[src/rtl/pc_fetch_sequencer_pkg.sv]
// rtl/pc_fetch_sequencer_pkg.sv - shared types, default vectors and target helpers for the fetch sequencer
package pc_fetch_sequencer_pkg;

   // Sequencer states; S_HALT is only left through reset.
   typedef enum logic [1:0] {
      S_BOOT  = 2'd0,
      S_FETCH = 2'd1,
      S_EXEC  = 2'd2,
      S_HALT  = 2'd3
   } state_t;

   // Which source produced the next PC.
   typedef enum logic [1:0] {
      SEL_SEQ = 2'd0,
      SEL_BR  = 2'd1,
      SEL_J   = 2'd2,
      SEL_JR  = 2'd3
   } sel_t;

   localparam logic [31:0] DEF_RESET_VECTOR = 32'h0000_0000;
   localparam logic [31:0] DEF_EXC_VECTOR   = 32'h0000_0080;
   localparam logic [7:0]  DEF_ACK_TIMEOUT  = 8'd255;

   // Branch offset is a word offset; the shift drops the top two bits, giving a plain 32-bit wrap.
   function automatic logic [31:0] branch_target(input logic [31:0] pc4, input logic [31:0] offset);
      return pc4 + {offset[29:0], 2'b00};
   endfunction

   // J/JAL keep the 256 MB region of the delay-slot address (PC+4), not of the jump itself.
   function automatic logic [31:0] jump_target(input logic [31:0] pc4, input logic [25:0] index);
      return {pc4[31:28], index, 2'b00};
   endfunction

endpackage

[src/rtl/pc_fetch_sequencer_if.sv]
// rtl/pc_fetch_sequencer_if.sv - instruction-memory fetch handshake between sequencer and imem
interface pc_fetch_sequencer_if;

   logic        fetch_req;
   logic        fetch_ack;
   logic [31:0] pc_out;
   logic [31:0] pc_plus4;

   modport master (
      output fetch_req,
      output pc_out,
      output pc_plus4,
      input  fetch_ack
   );

   modport slave (
      input  fetch_req,
      input  pc_out,
      input  pc_plus4,
      output fetch_ack
   );

endinterface

[src/rtl/pc_fetch_sequencer_next_sel.sv]
// rtl/pc_fetch_sequencer_next_sel.sv - combinational next-PC selection with jr > jump > branch > sequential priority
module pc_fetch_sequencer_next_sel
   import pc_fetch_sequencer_pkg::*;
#(
   parameter logic [31:0] EXC_VECTOR = DEF_EXC_VECTOR
) (
   input  logic [31:0] pc_i,
   input  logic        branch_taken_i,
   input  logic [31:0] branch_offset_i,
   input  logic        jump_i,
   input  logic [25:0] jump_index_i,
   input  logic        jr_i,
   input  logic [31:0] jr_target_i,
   output logic [31:0] next_pc_o,
   output sel_t        sel_o,
   output logic        misalign_o
);

   logic [31:0] pc4;

   assign pc4 = pc_i + 32'd4;

   // Priority redirect mux; a misaligned JR target diverts to the exception vector.
   always_comb begin
      next_pc_o  = pc4;
      sel_o      = SEL_SEQ;
      misalign_o = 1'b0;
      if (jr_i) begin
         sel_o = SEL_JR;
         if (jr_target_i[1:0] == 2'b00) begin
            next_pc_o = jr_target_i;
         end else begin
            next_pc_o  = EXC_VECTOR;
            misalign_o = 1'b1;
         end
      end else if (jump_i) begin
         sel_o     = SEL_J;
         next_pc_o = jump_target(pc4, jump_index_i);
      end else if (branch_taken_i) begin
         sel_o     = SEL_BR;
         next_pc_o = branch_target(pc4, branch_offset_i);
      end
   end

endmodule

[src/rtl/pc_fetch_sequencer.sv]
// rtl/pc_fetch_sequencer.sv - program counter owner and fetch/execute sequencing FSM
module pc_fetch_sequencer
   import pc_fetch_sequencer_pkg::*;
#(
   parameter logic [31:0] RESET_VECTOR = DEF_RESET_VECTOR,
   parameter logic [31:0] EXC_VECTOR   = DEF_EXC_VECTOR,
   parameter logic [7:0]  ACK_TIMEOUT  = DEF_ACK_TIMEOUT
) (
   input  logic                     clk,
   input  logic                     rst_n,
   pc_fetch_sequencer_if.master     imem,
   output logic                     instr_valid_o,
   input  logic                     stall_i,
   input  logic                     branch_taken_i,
   input  logic [31:0]              branch_offset_i,
   input  logic                     jump_i,
   input  logic [25:0]              jump_index_i,
   input  logic                     jr_i,
   input  logic [31:0]              jr_target_i,
   output logic                     addr_err_o,
   output logic                     fetch_err_o
);

   state_t      state_q, state_d;
   logic [31:0] pc_q, pc_d;
   logic [7:0]  cnt_q, cnt_d;
   logic        fetch_err_q, fetch_err_d;
   logic        addr_err_q, addr_err_d;

   logic [31:0] next_pc;
   sel_t        next_sel;
   logic        next_misalign;

   pc_fetch_sequencer_next_sel #(
      .EXC_VECTOR (EXC_VECTOR)
   ) u_next_sel (
      .pc_i            (pc_q),
      .branch_taken_i  (branch_taken_i),
      .branch_offset_i (branch_offset_i),
      .jump_i          (jump_i),
      .jump_index_i    (jump_index_i),
      .jr_i            (jr_i),
      .jr_target_i     (jr_target_i),
      .next_pc_o       (next_pc),
      .sel_o           (next_sel),
      .misalign_o      (next_misalign)
   );

   // State, PC, timeout counter and error flags; reset forces everything back to boot.
   always_ff @(posedge clk or negedge rst_n) begin
      if (!rst_n) begin
         state_q     <= S_BOOT;
         pc_q        <= RESET_VECTOR;
         cnt_q       <= 8'd0;
         fetch_err_q <= 1'b0;
         addr_err_q  <= 1'b0;
      end else begin
         state_q     <= state_d;
         pc_q        <= pc_d;
         cnt_q       <= cnt_d;
         fetch_err_q <= fetch_err_d;
         addr_err_q  <= addr_err_d;
      end
   end

   // Next-state logic; the PC only moves when leaving S_EXEC unstalled, and ack beats the timeout.
   always_comb begin
      state_d     = state_q;
      pc_d        = pc_q;
      cnt_d       = cnt_q;
      fetch_err_d = fetch_err_q;
      addr_err_d  = 1'b0;
      case (state_q)
         S_BOOT: begin
            state_d = S_FETCH;
            cnt_d   = 8'd0;
         end
         S_FETCH: begin
            if (imem.fetch_ack) begin
               state_d = S_EXEC;
            end else if (cnt_q == (ACK_TIMEOUT - 8'd1)) begin
               state_d     = S_HALT;
               fetch_err_d = 1'b1;
            end else begin
               cnt_d = cnt_q + 8'd1;
            end
         end
         S_EXEC: begin
            if (!stall_i) begin
               state_d    = S_FETCH;
               pc_d       = next_pc;
               cnt_d      = 8'd0;
               addr_err_d = (next_sel == SEL_JR) && next_misalign;
            end
         end
         S_HALT: begin
            state_d = S_HALT;
         end
         default: begin
            state_d = S_HALT;
         end
      endcase
   end

   assign imem.fetch_req = (state_q == S_FETCH);
   assign imem.pc_out    = pc_q;
   assign imem.pc_plus4  = pc_q + 32'd4;
   assign instr_valid_o  = (state_q == S_EXEC);
   assign addr_err_o     = addr_err_q;
   assign fetch_err_o    = fetch_err_q;

endmodule

[src/flat_wrapper.sv]
// flat-port wrapper written by rule: the top's interface ports become plain ports
module pc_fetch_sequencer_flat import pc_fetch_sequencer_pkg::*;
#(
   parameter logic [31:0] RESET_VECTOR = DEF_RESET_VECTOR,
   parameter logic [31:0] EXC_VECTOR   = DEF_EXC_VECTOR,
   parameter logic [7:0]  ACK_TIMEOUT  = DEF_ACK_TIMEOUT
)
  (clk, rst_n, instr_valid_o, stall_i, branch_taken_i, branch_offset_i, jump_i, jump_index_i, jr_i, jr_target_i, addr_err_o, fetch_err_o, imem_fetch_req, imem_pc_out, imem_pc_plus4, imem_fetch_ack);
  pc_fetch_sequencer_if imem_i ();
  input  logic clk;
  input  logic rst_n;
  output logic instr_valid_o;
  input  logic stall_i;
  input  logic branch_taken_i;
  input  logic [31:0] branch_offset_i;
  input  logic jump_i;
  input  logic [25:0] jump_index_i;
  input  logic jr_i;
  input  logic [31:0] jr_target_i;
  output logic addr_err_o;
  output logic fetch_err_o;
  output wire logic [$bits(imem_i.fetch_req)-1:0] imem_fetch_req;
  output wire logic [$bits(imem_i.pc_out)-1:0] imem_pc_out;
  output wire logic [$bits(imem_i.pc_plus4)-1:0] imem_pc_plus4;
  input wire logic [$bits(imem_i.fetch_ack)-1:0] imem_fetch_ack;
  assign imem_fetch_req = imem_i.fetch_req;
  assign imem_pc_out = imem_i.pc_out;
  assign imem_pc_plus4 = imem_i.pc_plus4;
  assign imem_i.fetch_ack = imem_fetch_ack;
  pc_fetch_sequencer #(.RESET_VECTOR(RESET_VECTOR), .EXC_VECTOR(EXC_VECTOR), .ACK_TIMEOUT(ACK_TIMEOUT)) u_core (.clk(clk), .rst_n(rst_n), .imem(imem_i), .instr_valid_o(instr_valid_o), .stall_i(stall_i), .branch_taken_i(branch_taken_i), .branch_offset_i(branch_offset_i), .jump_i(jump_i), .jump_index_i(jump_index_i), .jr_i(jr_i), .jr_target_i(jr_target_i), .addr_err_o(addr_err_o), .fetch_err_o(fetch_err_o));
endmodule
[config.mk]
export PLATFORM = ihp-sg13g2
export DESIGN_NAME = pc_fetch_sequencer_flat
export DESIGN_NICKNAME = d
export VERILOG_FILES = /design/src/rtl/pc_fetch_sequencer_pkg.sv /design/src/rtl/pc_fetch_sequencer_if.sv /design/src/rtl/pc_fetch_sequencer_next_sel.sv /design/src/rtl/pc_fetch_sequencer.sv /design/src/flat_wrapper.sv
export SDC_FILE = /design/constraint.sdc
export NUM_CORES = 1
export LEC_CHECK = 0
export BUFFER_PORTS_ARGS = -buffer_cell sg13g2_buf_1
export CAP_MARGIN = 20
export CORE_UTILIZATION = 51
export DETAILED_ROUTE_END_ITERATION = 8
export GPL_ROUTABILITY_DRIVEN = 0
export PLACE_DENSITY = 0.88
export SLEW_MARGIN = 20
export SYNTH_ARGS = -nofsm -noshare
export SYNTH_HDL_FRONTEND = slang
export SYNTH_SLANG_ARGS = --single-unit
[constraint.sdc]
create_clock -name clk -period 2.8 [get_ports clk]
set_input_delay 0.14 -clock clk [delete_from_list [all_inputs] [get_ports clk]]
set_output_delay 0.14 -clock clk [all_outputs]
set_load 0.03 [all_outputs]
Word level (Yosys, flattened, before mapping)
Index checks and enable logic that the tools add are counted.
{ "word_totals": {"register_bits": 44, "inputBits": 97, "wordCells": 46} }
{ "op_classes": {"addsub": 3, "eq_ne": 9, "muxes": 19, "bitwise": 2, "n_reduce_logical": 8} }
{ "ops": {"columns": ["operator", "count"], "rows": [
  ["two-way mux 32 bit", 4],
  ["adder 32 x 3 -> 32 bit (second input constant)", 1],
  ["adder 32 bit", 1],
  ["two-way mux 8 bit", 3],
  ["case mux 8 bit (3 select lines)", 1],
  ["two-way mux 2 bit", 5],
  ["adder 8 x 1 -> 8 bit (second input constant)", 1],
  ["equality test 8 bit (second input constant)", 1],
  ["case mux 2 bit (4 select lines)", 1],
  ["equality test 2 bit (second input constant)", 3],
  ["!= test 2 bit (second input constant)", 3],
  ["two-way mux 1 bit", 5],
  ["logical NOT 2 bit", 2],
  ["AND reduction 2 bit", 2],
  ["AND reduction 4 bit", 1],
  ["!= test 3 x 1 -> 1 bit (second input constant)", 1],
  ["AND reduction 3 bit", 1],
  ["nonzero test 3 bit", 1],
  ["equality test 2 x 1 -> 1 bit (second input constant)", 1],
  ["NOT 1 bit", 2],
  ["logical AND 1 bit", 1]
]} }

Longest topological paths before layout
Gate-level depths: netlist of run 1.
{ "depth": {"word_depth": 7, "ltp_mapped": 23, "depth_no_buf": 17} }

Modules after synthesis
A second synthesis of run 1 with hierarchy kept.
{ "unflattened": {"hier_cells": 954, "hier_area_um2": 11631.4} }
{ "by_module_without_submodules": {"columns": ["mod", "n_inst", "cells_each", "area_each_um2"], "rows": [
  ["pc_fetch_sequencer_next_sel", 1, 745, 7441.9],
  ["pc_fetch_sequencer", 1, 209, 4189.4]
]} }

Worst setup path after synthesis of run 1
No wires, ideal clock.
{ "synth_path": {"kind": "reg-to-reg", "start": "register u_core.pc_q[4] (netlist: u_core.imem.pc_out[4])", "end": "register u_core.pc_q[31] (netlist: u_core.imem.pc_out[31])", "setup_ps": 123, "t_arrival_ps": 2949, "required_ps": 2677, "setup_slack_ps": -271, "path_stages_with_launch": 24, "synth_period_minus_slack_ps": 3071, "path_cell_list": "dfrbpq_1 buf_16 nand4_1 buf_4 buf_16 nor4_2 and4_1 buf_4 and3_1 buf_2 nand2_2 nor2_1 and2_1 buf_1 nand2_1 xnor2_1 nand2_1 and2_1 o21ai_1 o21ai_1 a21o_1 a21oi_2 xnor2_1 o21ai_1"} }
{ "synth_via": {"elab_chain_len": 5} }
{ "synth_lines": {"columns": ["element", "line_no", "text"], "rows": [
  ["from (decl)", "pc_fetch_sequencer.sv:25", "logic [31:0] pc_q, pc_d;"],
  ["from (signal assigned)", "pc_fetch_sequencer.sv:59", "pc_q <= pc_d;"],
  ["adder 32 x 3 -> 32 bit", null, null],
  ["via imem_pc_plus4[29]", "flat_wrapper.sv:24", "output wire logic [$bits(imem_i.pc_plus4)-1:0] imem_pc_plus4;"],
  ["adder 32 bit", "pc_fetch_sequencer_pkg.sv:26", "return pc4 + {offset[29:0], 2'b00};"],
  ["two-way mux 32 bit", "pc_fetch_sequencer_next_sel.sv:39", "end else if (branch_taken_i) begin"],
  ["two-way mux 32 bit", "pc_fetch_sequencer_next_sel.sv:36", "end else if (jump_i) begin"],
  ["two-way mux 32 bit", "pc_fetch_sequencer_next_sel.sv:28", "if (jr_i) begin"]
]} }
The timed path passes the listed nets, and every way through them passes these cells.
A chain may end at the register's enable or synchronous reset.

Final worst setup path of run 1
{ "layout_path": {"start": "register u_core.pc_q[3] (netlist: u_core.imem.pc_out[3])", "end": "register u_core.pc_q[24] (netlist: u_core.imem.pc_out[24])"} }
{ "layout_via": {"elab_chain_len": 5} }
{ "layout_lines": {"columns": ["element", "line_no", "text"], "rows": [
  ["adder 32 x 3 -> 32 bit (*)", "pc_fetch_sequencer_next_sel.sv:21", "assign pc4 = pc_i + 32'd4;"],
  ["adder 32 bit", "pc_fetch_sequencer_pkg.sv:26", null],
  ["two-way mux 32 bit (*)", "pc_fetch_sequencer_next_sel.sv:39", null],
  ["two-way mux 32 bit (*)", "pc_fetch_sequencer_next_sel.sv:36", null],
  ["two-way mux 32 bit (*)", "pc_fetch_sequencer_next_sel.sv:28", null]
]} }
Mark *: on every way between the ends. The rest lies on a longest branch, timed or not.

==> results of run 1 <==
worst min path at each step:
stage | to | slack [ps]
2_1_floorplan | u_core.state_q[0]$_DFFE_PN0P_ | 210
3_3_place_gp | u_core.fetch_err_o$_DFFE_PN0P_ | 270
3_5_place_dp | u_core.fetch_err_o$_DFFE_PN0P_ | 270
4_1_cts | u_core.state_q[0]$_DFFE_PN0P_ | 160
5_1_grt | u_core.state_q[0]$_DFFE_PN0P_ | 170
6_report | u_core.state_q[0]$_DFFE_PN0P_ | 170
power groups by stage:
stage | logic [uW] | clock network (uW) | registers (uW)
4_1_cts | 2780 | 429 | 1280
3_5_place_dp | 2690 | 0 | 1280
3_3_place_gp | 2620 | 0 | 1270
5_1_grt | 3120 | 455 | 1300
6_report | 2870 | 427 | 1280
2_1_floorplan | 1920 | 0 | 1390
routing by layer:
metal / part of all wire [%] / GRT usage (%) / wire, um / vias up
Metal4: 8.5 / 1.66 / 2410 / 4
Metal1: - / - / - / 3526
Metal5: 0.21 / 0 / 59 / -
Metal2: 48 / 29.2 / 13700 / 3215
Metal3: 43 / 18.6 / 12300 / 380
state kept, by name (all words and copies together) (netlist names):
| register | flops |
|---|---|
| u_core.imem.pc_out | 30 |
| u_core.state_q | 2 |
| u_core.addr_err_o | 1 |
| u_core.cnt_q | 8 |
| u_core.fetch_err_o | 1 |
cell families after synthesis:
kind of cell / synth area share [%]
xor gates and xnor gates: 11.1
muxes: 2.16
and+or+nand+nor: 31.1
buffers and inverters: 12.5
DFF: 20.2
AOI/OAI and AO/OA: 22.9
other: 0.0713
stage by stage:
step | std cells | util (%) | power [uW] | cell area [um^2]
floorplan | 843 | - | 3310 | 10300
global placement | 1088 | 59.5 | 3890 | 11700
detailed placement | 1088 | 59.5 | 3970 | 11700
CTS | 1127 | 62.0 | 4480 | 12200
global route | 1139 | 62.6 | 4880 | 12300
finish | 1139 | 62.6 | 4570 | 12300
cells in the final DEF (no fill, tap or decap), types with 17 or more instances in the layout:
cell type / n
a21oi_1: 52
a221oi_1: 29
a22oi_1: 24
and2_1: 26
buf_1: 343
buf_2: 21
dfrbpq_1: 35
inv_1: 55
nand2_1: 74
nand2b_1: 17
nand3_1: 31
nand4_1: 18
nor2_1: 62
o21ai_1: 95
or2_1: 18
xnor2_1: 62
cells in the mapped netlist (all sizes together):
| master | instances |
|---|---|
| a22oi | 24 |
| nor3 | 14 |
| a21oi | 61 |
| or3 | 5 |
| inv | 49 |
| a21o | 15 |
| nor2 | 69 |
| tielo | 1 |
| and3 | 17 |
| xnor2 | 62 |
| nor4 | 17 |
| and2 | 27 |
| nor2b | 10 |
| and4 | 10 |
| or2 | 18 |
| mux2 | 12 |
| nand3b | 10 |
| nand2b | 17 |
| o21ai | 95 |
| dfrbpq | 42 |
| or4 | 2 |
| buf | 88 |
| a221oi | 29 |
| nand3 | 31 |
| nand4 | 18 |
| xor2 | 16 |
| nand2 | 81 |
what timing repair did:
| item | 4_1_cts | 5_1_grt |
|---|---|---|
| pin swaps | 36 | 30 |
| cloned | 0 | 0 |
| setup buffers | 24 | 17 |
| endpoints found under the setup margin | 13 | 22 |
| gates resized for setup | 11 | 14 |
final cells by class:
type / count / area [um^2] / share of cell area [%]
timing repair buffer: 368 / 2760 / 22.4
sequential: 42 / 2070 / 16.8
tie: 4 / 29.0 / 0.236
multi-input combinational: 660 / 6940 / 56.3
inverter: 49 / 267 / 2.16
clock inverter: 6 / 32.7 / 0.265
clock buffer: 10 / 220 / 1.78
==> results.toml, run 1 <==
[sta]
fmax_ghz = 0.326
setup-violations-final = 13
tightest_slew_ps = 448
tns_ps = -2800
slew_violations = 0
finalHoldViolations = 0
period_needed_ps = 3070
fin_skew_ps = 6.81
rsz0062_at_grt = "true"
fin_crit_sh_pct = 109
drv_fanout = 0
finalWorstSetupSlack_ps = -266
maxSlewHeadroom_pct = 82.1
holdWs_ps = 175

[worst_hold_path]
worstHoldStart = "imem_fetch_ack"
hp-class = "in -> reg"
whs_path_depth = 2

[global_route]
grt_max_degree = 9
grt_pass1_wl_um = 43600
grt_pass1_vias = 6737
grt_usage_pct = 12.0
antenna_found_initial = 0
grt_overflow = 0

[synth]
ys_types = 40
synth_area_mm2 = 0.0102
synth.top_cell.area_share_pct = 20.2
synth_seq_cells = 42
synth.avg_cell_area_um2 = 12.1
yosys-top-cells-area = "dfrbpq_1, xnor2_1, o21ai_1, nand2_1, a21oi_1"
synth_top_cell_by_area = "dfrbpq_1"
syn_inst = 840
ys_warn_count = 1
synth_seq_area_share_pct = 20.2

[route]
drc_errors = 0
vias = 7125
routed_wl_um = 28400
drt-initial-drc-count = 531
wl_per_cell_um = 24.9
vias_per_cell = 6.26
firstDrtPassIters = 5
drtAntennaViolNets = 0

[setup_path]
path_max_fanout = 5
rr_startpoint = "u_core.imem.pc_out[3]$_DFFE_PN0P_"
worstSetupEndpointType = "flip-flop"
crit_slowest_cell = "a221oi_1"
startpoint_type = "flip-flop"
startpoint = "u_core.imem.pc_out[3]$_DFFE_PN0P_"
ff2ff_setup_slack_ps = -270
required_ps = 2840
crit_chain = "and4_2, buf_8, a221oi_1, nand3b_1, a221oi_1, a22oi_1, buf_1, o21ai_1, nand4_1, nand4_1, and3_1, a21oi_2, buf_2, buf_1, nand2_1, and3_2, a21oi_2, xnor2_1, a21o_1, nand3b_1, a221oi_1"
path_common_cell = "a221oi_1"
cp-endpoint = "u_core.imem.pc_out[24]$_DFFE_PN0P_"
crit_cells = 21
r2r_end = "u_core.imem.pc_out[24]$_DFFE_PN0P_"
crit_buf_inv = 4
r2r_cells = 21
cp_top_family = "compound AO/OA/AOI/OAI gates"
path_class = "reg -> reg"
worstPathArrival_ps = 3100
cpPeakStageDelay_ps = 230

[place]
dp_slack_ps = -239
dp_hpwl_um = 22900
port_buffers = 158

[pwr]
p_leak_uw = 0.520
power_switching_uw = 2110
seqPwrFrac_pct = 28.0
swShare_pct = 46.1
ir_drop_mv = 12.6
p_comb_share_pct = 62.6
p_int_uw = 2470
cellPowerDensity_mw_per_mm2 = 371
pwr-share-clk_pct = 9.3

[floorplanning]
tap-cell-count = 0
coreArea_mm2 = 0.0197
die_y_um = 176
initial_core_util_pct = 51.7
die_w_um = 176
die_area_mm2 = 0.0311
io_pins = 165
rows = 37

[cts]
cts.clk_slew.worst_paths_ps = 30
clock-sinks = 42
cts_buffer_depth = 2
tritoncts = "built"
hold_buffers = 0
numCtsBuffers = 9
htree_levels = 3
clkLatencyLatePin_ps = 180
root_buffer = "buf_8"

[cells_and_area]
syn2layout_area_growth_pct = 21.1
antenna_cells = 0
drive_gt1_share_pct = 7.20
final_nets = 1231
fillers = 1081

[status]
status = "finished with violations"
failed_checks = "negative setup slack"

[run]
drv_cap = 0
Note: power is estimated with default switching activity, not from simulation.
==> run 2, diff against run 1 <==
--- a/config.mk
+++ b/config.mk
@@ -9,6 +9,7 @@
 export CAP_MARGIN = 20
-export CORE_UTILIZATION = 51
+export CORE_UTILIZATION = 52
+export CTS_BUF_LIST = sg13g2_buf_8
 export DETAILED_ROUTE_END_ITERATION = 8
 export GPL_ROUTABILITY_DRIVEN = 0
-export PLACE_DENSITY = 0.88
+export PLACE_DENSITY = 0.89
 export SLEW_MARGIN = 20
==> constraint.sdc (replaced) <==
create_clock -name clk -period 2.8 [get_ports clk]
set_input_delay 0.42 -clock clk [delete_from_list [all_inputs] [get_ports clk]]
set_output_delay 0.42 -clock clk [all_outputs]
set_load 0.03 [all_outputs]
==> results.toml, run 2 (same netlist as run 1, synthesis figures left out) <==
[status]
status = "finished with violations"
failed_checks = "negative setup slack"

[floorplanning]
rows = 36
tap-cell-count = 0
coreArea_mm2 = 0.0189
io_pins = 165
die_area_mm2 = 0.0306
die_w_um = 175
initial_core_util_pct = 53.7
die_y_um = 175

[route]
vias_per_cell = 6.26
drt-initial-drc-count = 568
vias = 7185
wl_metal2_um = 13500
wl_per_cell_um = 24.6
wl_metal3_um = 12300
firstDrtPassIters = 5
routed_wl_um = 28300
drtAntennaViolNets = 0
wl_metal4_um = 2470
drc_errors = 0

[global_route]
antenna_found_initial = 0
grt_overflow = 0
grt_usage_pct = 12.0
grt_max_degree = 9
grt_pass1_vias = 6652
grt_pass1_wl_um = 43100

[sta]
period_needed_ps = 3040
finalWorstSetupSlack_ps = -235
fmax_ghz = 0.329
tightest_slew_ps = 391
slew_violations = 0
fin_skew_ps = 6.92
holdWs_ps = 279
rsz0062_at_grt = "true"
fin_crit_sh_pct = 108
finalHoldViolations = 0
drv_fanout = 0
maxSlewHeadroom_pct = 84.4
setup-violations-final = 15

[cells_and_area]
syn2layout_area_growth_pct = 23.0
fillers = 1007
fin_area_mm2 = 0.0125
antenna_cells = 0
largest_reg_flops = 30
final_nets = 1240
drive_gt1_share_pct = 9.76
layout_commonest_cell = "buf_1"
final_cell_mix = "buf_1, o21ai_1, nand2_1, nor2_1, xnor2_1"

[pwr]
cellPowerDensity_mw_per_mm2 = 367
ir_drop_mv = 6.42
p_leak_uw = 0.466

[run]
drv_cap = 0

[setup_path]
worstPathArrival_ps = 3090
rr_startpoint = "u_core.imem.pc_out[4]$_DFFE_PN0P_"
r2r_end = "u_core.imem.pc_out[30]$_DFFE_PN0P_"
r2r_cells = 25
path_max_fanout = 8
worstSetupEndpointType = "flip-flop"
required_ps = 2850
ff2ff_setup_slack_ps = -240
path_class = "reg -> reg"
startpoint_type = "flip-flop"

[place]
placed_cell_area_mm2 = 0.0118
dp_hpwl_um = 22400
port_buffers = 158

[worst_hold_path]
worstHoldStart = "u_core.fetch_err_o$_DFFE_PN0P_"
hp-class = "reg -> reg"
holdPathEnd = "u_core.fetch_err_o$_DFFE_PN0P_"
whs_path_depth = 1

[cts]
clock-sinks = 42
root_buffer = "buf_8"
tritoncts = "built"
numCtsBuffers = 9
cts.clk_slew.worst_paths_ps = 30
htree_levels = 3
cts_buffer_depth = 2
clkLatencyLatePin_ps = 180
-- run 2: cell type report --
cell class | count | area [um^2] | area share, %
flip-flops and latches | 42 | 2070 | 16.5
multi-input cells | 660 | 6980 | 55.8
tie cells | 4 | 29.0 | 0.232
clock buffers | 9 | 212 | 1.70
repair buffers | 377 | 2920 | 23.3
inverters | 49 | 269 | 2.14
clock inverters | 7 | 38.1 | 0.304
-- run 2: report_power, final --
group          total (uW)  internal [uW]  switching (uW)
clock                 422            244             178
sequential           1270           1110             160
combinational        2910           1150            1760
total                4600           2500            2100
-- run 2: critical path, cell delays in order (launching register included) --
cell	delay, ps
dfrbpq_2	180
buf_2	70
nand4_1	130
buf_8	130
nor3_2	90
buf_1	110
nand2b_2	100
a221oi_1	110
buf_1	100
a21oi_2	80
o21ai_1	80
buf_2	100
a22oi_1	120
nand4_1	170
buf_1	110
buf_1	70
nand4_1	40
buf_2	100
nand4_1	140
and4_2	150
o21ai_1	180
nand2b_1	120
nand4_1	170
a22oi_1	130
nor2_1	60
a21oi_2	60
-- run 2: repair_timing --
action / CTS / global route
resized for setup: 17 / 31
pin swaps: 36 / 54
setup endpoints to repair: 16 / 20
setup buffers: 26 / 21
gates cloned: 0 / 0
hold buffers: 0 / 0
-- run 2: stage by stage --
| step | total power [uW] | TNS (ps) | utilization [%] | std cells | setup slack (ps) |
|---|---|---|---|---|---|
| CTS | 4460 | -809 | 64.8 | 1130 | -103 |
| global route | 4900 | -5560 | 66.1 | 1148 | -439 |
| global placement | 3880 | -1630 | 62.1 | 1088 | -187 |
| finish | 4600 | -1990 | 66.1 | 1148 | -235 |
| floorplan | 3310 | -136 | - | 843 | -69.1 |
| detailed placement | 3960 | -2850 | 62.1 | 1088 | -282 |
-- run 2: how the worst max path moves through the flow --
stage,from,to,slack [ps],depth (start not counted)
2_1_floorplan,u_core.imem.pc_out[2]$_DFFE_PN0P_,u_core.imem.pc_out[31]$_DFFE_PN0P_,-70,23
3_3_place_gp,branch_offset_i[8],u_core.imem.pc_out[24]$_DFFE_PN0P_,-190,18
3_5_place_dp,branch_offset_i[8],u_core.imem.pc_out[25]$_DFFE_PN0P_,-280,19
4_1_cts,u_core.imem.pc_out[4]$_DFFE_PN0P_,u_core.imem.pc_out[30]$_DFFE_PN0P_,-100,19
5_1_grt,u_core.imem.pc_out[4]$_DFFE_PN0P_,u_core.imem.pc_out[31]$_DFFE_PN0P_,-440,21
6_report,u_core.imem.pc_out[4]$_DFFE_PN0P_,u_core.imem.pc_out[30]$_DFFE_PN0P_,-240,25
-- run 2: metal layers --
layer	vias up	global-route usage (%)	share of wire [%]
Metal4	6	0.769	8.7
Metal3	415	18.5	43
Metal1	3540	-	-
Metal2	3224	30.1	48
Metal5	-	0	0.028
==> run 3, diff against run 2 <==
Settings changed: CORE_MARGIN set to 25, CORE_UTILIZATION 52 to 63, PLACE_DENSITY 0.89 to 0.95, SYNTH_HIERARCHICAL set to 1.
Clock period 2.8 ns to 3.52 ns, I/O delays scaled along.
==> results.toml, run 3 <==
[status]
status = "finished clean"

[route]
drc_errors = 0
drt-initial-drc-count = 767
routed_wl_um = 30200
vias = 7641
vias_per_cell = 6.77
firstDrtPassIters = 5
drtAntennaViolNets = 0
wl_per_cell_um = 26.7

[sta]
fin_crit_sh_pct = 92.0
period_needed_ps = 3240
fin_skew_ps = 1.96
setup-violations-final = 0
fmax_ghz = 0.309
maxSlewHeadroom_pct = 81.2
drv_fanout = 0
finalHoldViolations = 0
tns_ps = 0
slew_violations = 0
rsz0062_at_grt = "false"
tightest_slew_ps = 471

[pwr]
p_leak_uw = 0.379
cellPowerDensity_mw_per_mm2 = 277
ir_drop_mv = 6.07

[cells_and_area]
layout_commonest_cell = "buf_1"
fillers = 894
fin_area_mm2 = 0.0128
drive_gt1_share_pct = 3.01
syn2layout_area_growth_pct = 10.4
largest_reg_flops = 32
antenna_cells = 0
final_nets = 1224
final_cell_mix = "buf_1, nand2_1, xnor2_1, o21ai_1, a21oi_1"

[floorplanning]
io_pins = 165
rows = 35
die_y_um = 186
initial_core_util_pct = 65.0
die_area_mm2 = 0.0346
coreArea_mm2 = 0.0179
tap-cell-count = 0
die_w_um = 186

[setup_path]
startpoint = "branch_offset_i[1]"
rr_startpoint = "u_core/imem.pc_out[4]$_DFFE_PN0P_"
startpoint_type = "input port"
required_ps = 3580
path_class = "in -> reg"
path_max_fanout = 7
worstSetupEndpointType = "flip-flop"
worstPathArrival_ps = 3290

[global_route]
grt_usage_pct = 11.4
antenna_found_initial = 0
grt_max_degree = 9
grt_pass1_wl_um = 45900
grt_pass1_vias = 6970
grt_overflow = 0

[synth]
synth.top_cell.area_share_pct = 18.5
synth_comb_area_leader = "simple AND/OR/NAND/NOR gates"
yosysMostFrequentCell = "nand2_1"
syn_inst = 954
ys_types = 37
yosys-top-cells-count = "nand2_1, o21ai_1, xnor2_1, a21oi_1, nor2_1"
yosys-top-cells-area = "dfrbpq_1, xnor2_1, nand2_1, o21ai_1, mux2_1"
synth_compound_gate_area_share_pct = 18.4
synth_top_cell_by_area = "dfrbpq_1"
yosys_most_used_dff = "dfrbpq_1"
synth_simple_gate_area_share_pct = 35.6
syn_nets = 1051
synth_xor_area_share_pct = 12.2
synth_seq_cells = 44
ys_warn_count = 5
synth_seq_area_share_pct = 18.5
synth_area_mm2 = 0.0116
synth.avg_cell_area_um2 = 12.2
muxShareOfSynthArea_pct = 6.11

[cts]
cts_buffer_depth = 2
cts.clk_slew.worst_paths_ps = 30
root_buffer = "buf_8"
tritoncts = "built"
hold_buffers = 0
numCtsBuffers = 9
clkLatencyLatePin_ps = 170
htree_levels = 3
cts_resized = 0
clock-sinks = 44

[run]
drv_cap = 0

[worst_hold_path]
worstHoldStart = "u_core/fetch_err_o$_DFFE_PN0P_"
hp-class = "reg -> reg"

[place]
placed_cell_area_mm2 = 0.0126
port_buffers = 162
dp_hpwl_um = 25000
[run 3: changes by cell type after synthesis, sizes merged, moves of 10 or more]
cell and change:
mux2 +25, nor3 +25, o21ai -18, a221oi -10, nand3 +15, nand4 +22
nand2 +17, nor4 +10, xnor2 +15
[run 3: worst paths after layout]
check                           slack [ps]  depth (start not counted)                                 end
worst max-delay path                   280                         15  u_core/imem.pc_out[24]$_DFFE_PN0P_
worst min-delay path                   280                          2      u_core/fetch_err_o$_DFFE_PN0P_
worst max register to register         290                         14  u_core/imem.pc_out[23]$_DFFE_PN0P_
worst min register to register         280                          2      u_core/fetch_err_o$_DFFE_PN0P_
max in group asynchronous             2330                          3  u_core/imem.pc_out[15]$_DFFE_PN0P_
min in group asynchronous              620                          1         u_core/cnt_q[1]$_DFFE_PN0P_
[run 3: what timing repair did]
action / 4_1_cts / 5_1_grt
setup buffers: 0 / 2
setup endpoints to repair: 0 / 1
endpoints found under the hold margin: 0 / 0
[run 3: metrics by stage]
step | hold WS (ps) | total power (uW) | cells | setup slack, ps | util, %
final | 279 | 3560 | 1129 | 283 | 71.7
after global routing | 312 | 3790 | 1129 | 14.5 | 71.7
after CTS | 282 | 3540 | 1127 | 303 | 71.6
after detailed placement | 273 | 3200 | 1114 | 121 | 70.3
after global placement | 269 | 3140 | 1114 | 254 | 70.3
after floorplan | 290 | 2700 | 954 | 694 | -
[run 3: where the power goes]
part | internal [uW] | switching (uW)
Clock | 191 | 135
Sequential | 931 | 148
Combinational | 791 | 1360
Total | 1910 | 1650
[run 3: layout make-up]
type | count | area [um^2] | share of cell area (%)
Timing Repair Buffer | 250 | 1820 | 14.1
Inverter | 42 | 229 | 1.78
Clock inverter | 4 | 21.8 | 0.170
Sequential cell | 44 | 2160 | 16.8
Multi-Input combinational cell | 780 | 8410 | 65.5
Clock buffer | 9 | 212 | 1.65
[run 3: cell families (layout without fill, tap and decap cells)]
kind of cell    count (synthesis)  in the layout
flops                          44             44
buf+inv                       130            305
compound gates                210            210
simple gates                  434            434
xor+xnor                       98             98
mux                            38             38
[run 3: metal layers]
metal	vias up	global-route usage, %	wire length, um
Metal4	2	0.827	2550
Metal5	-	0	7
Metal1	3735	-	-
Metal2	3460	29.4	14700
Metal3	444	16.8	12900
[run 3: critical path, stage by stage]
cell and delay (ps):
buf_1 130, o21ai_1 100, a221oi_1 280, a21o_1 230, nand3_1 150, a221oi_1 270, a221oi_1 270, o21ai_1 300
nor4_1 140, nor4_2 230, a22oi_1 140, nor3_2 150, mux4_1 250, nand2_1 40, mux2_1 90
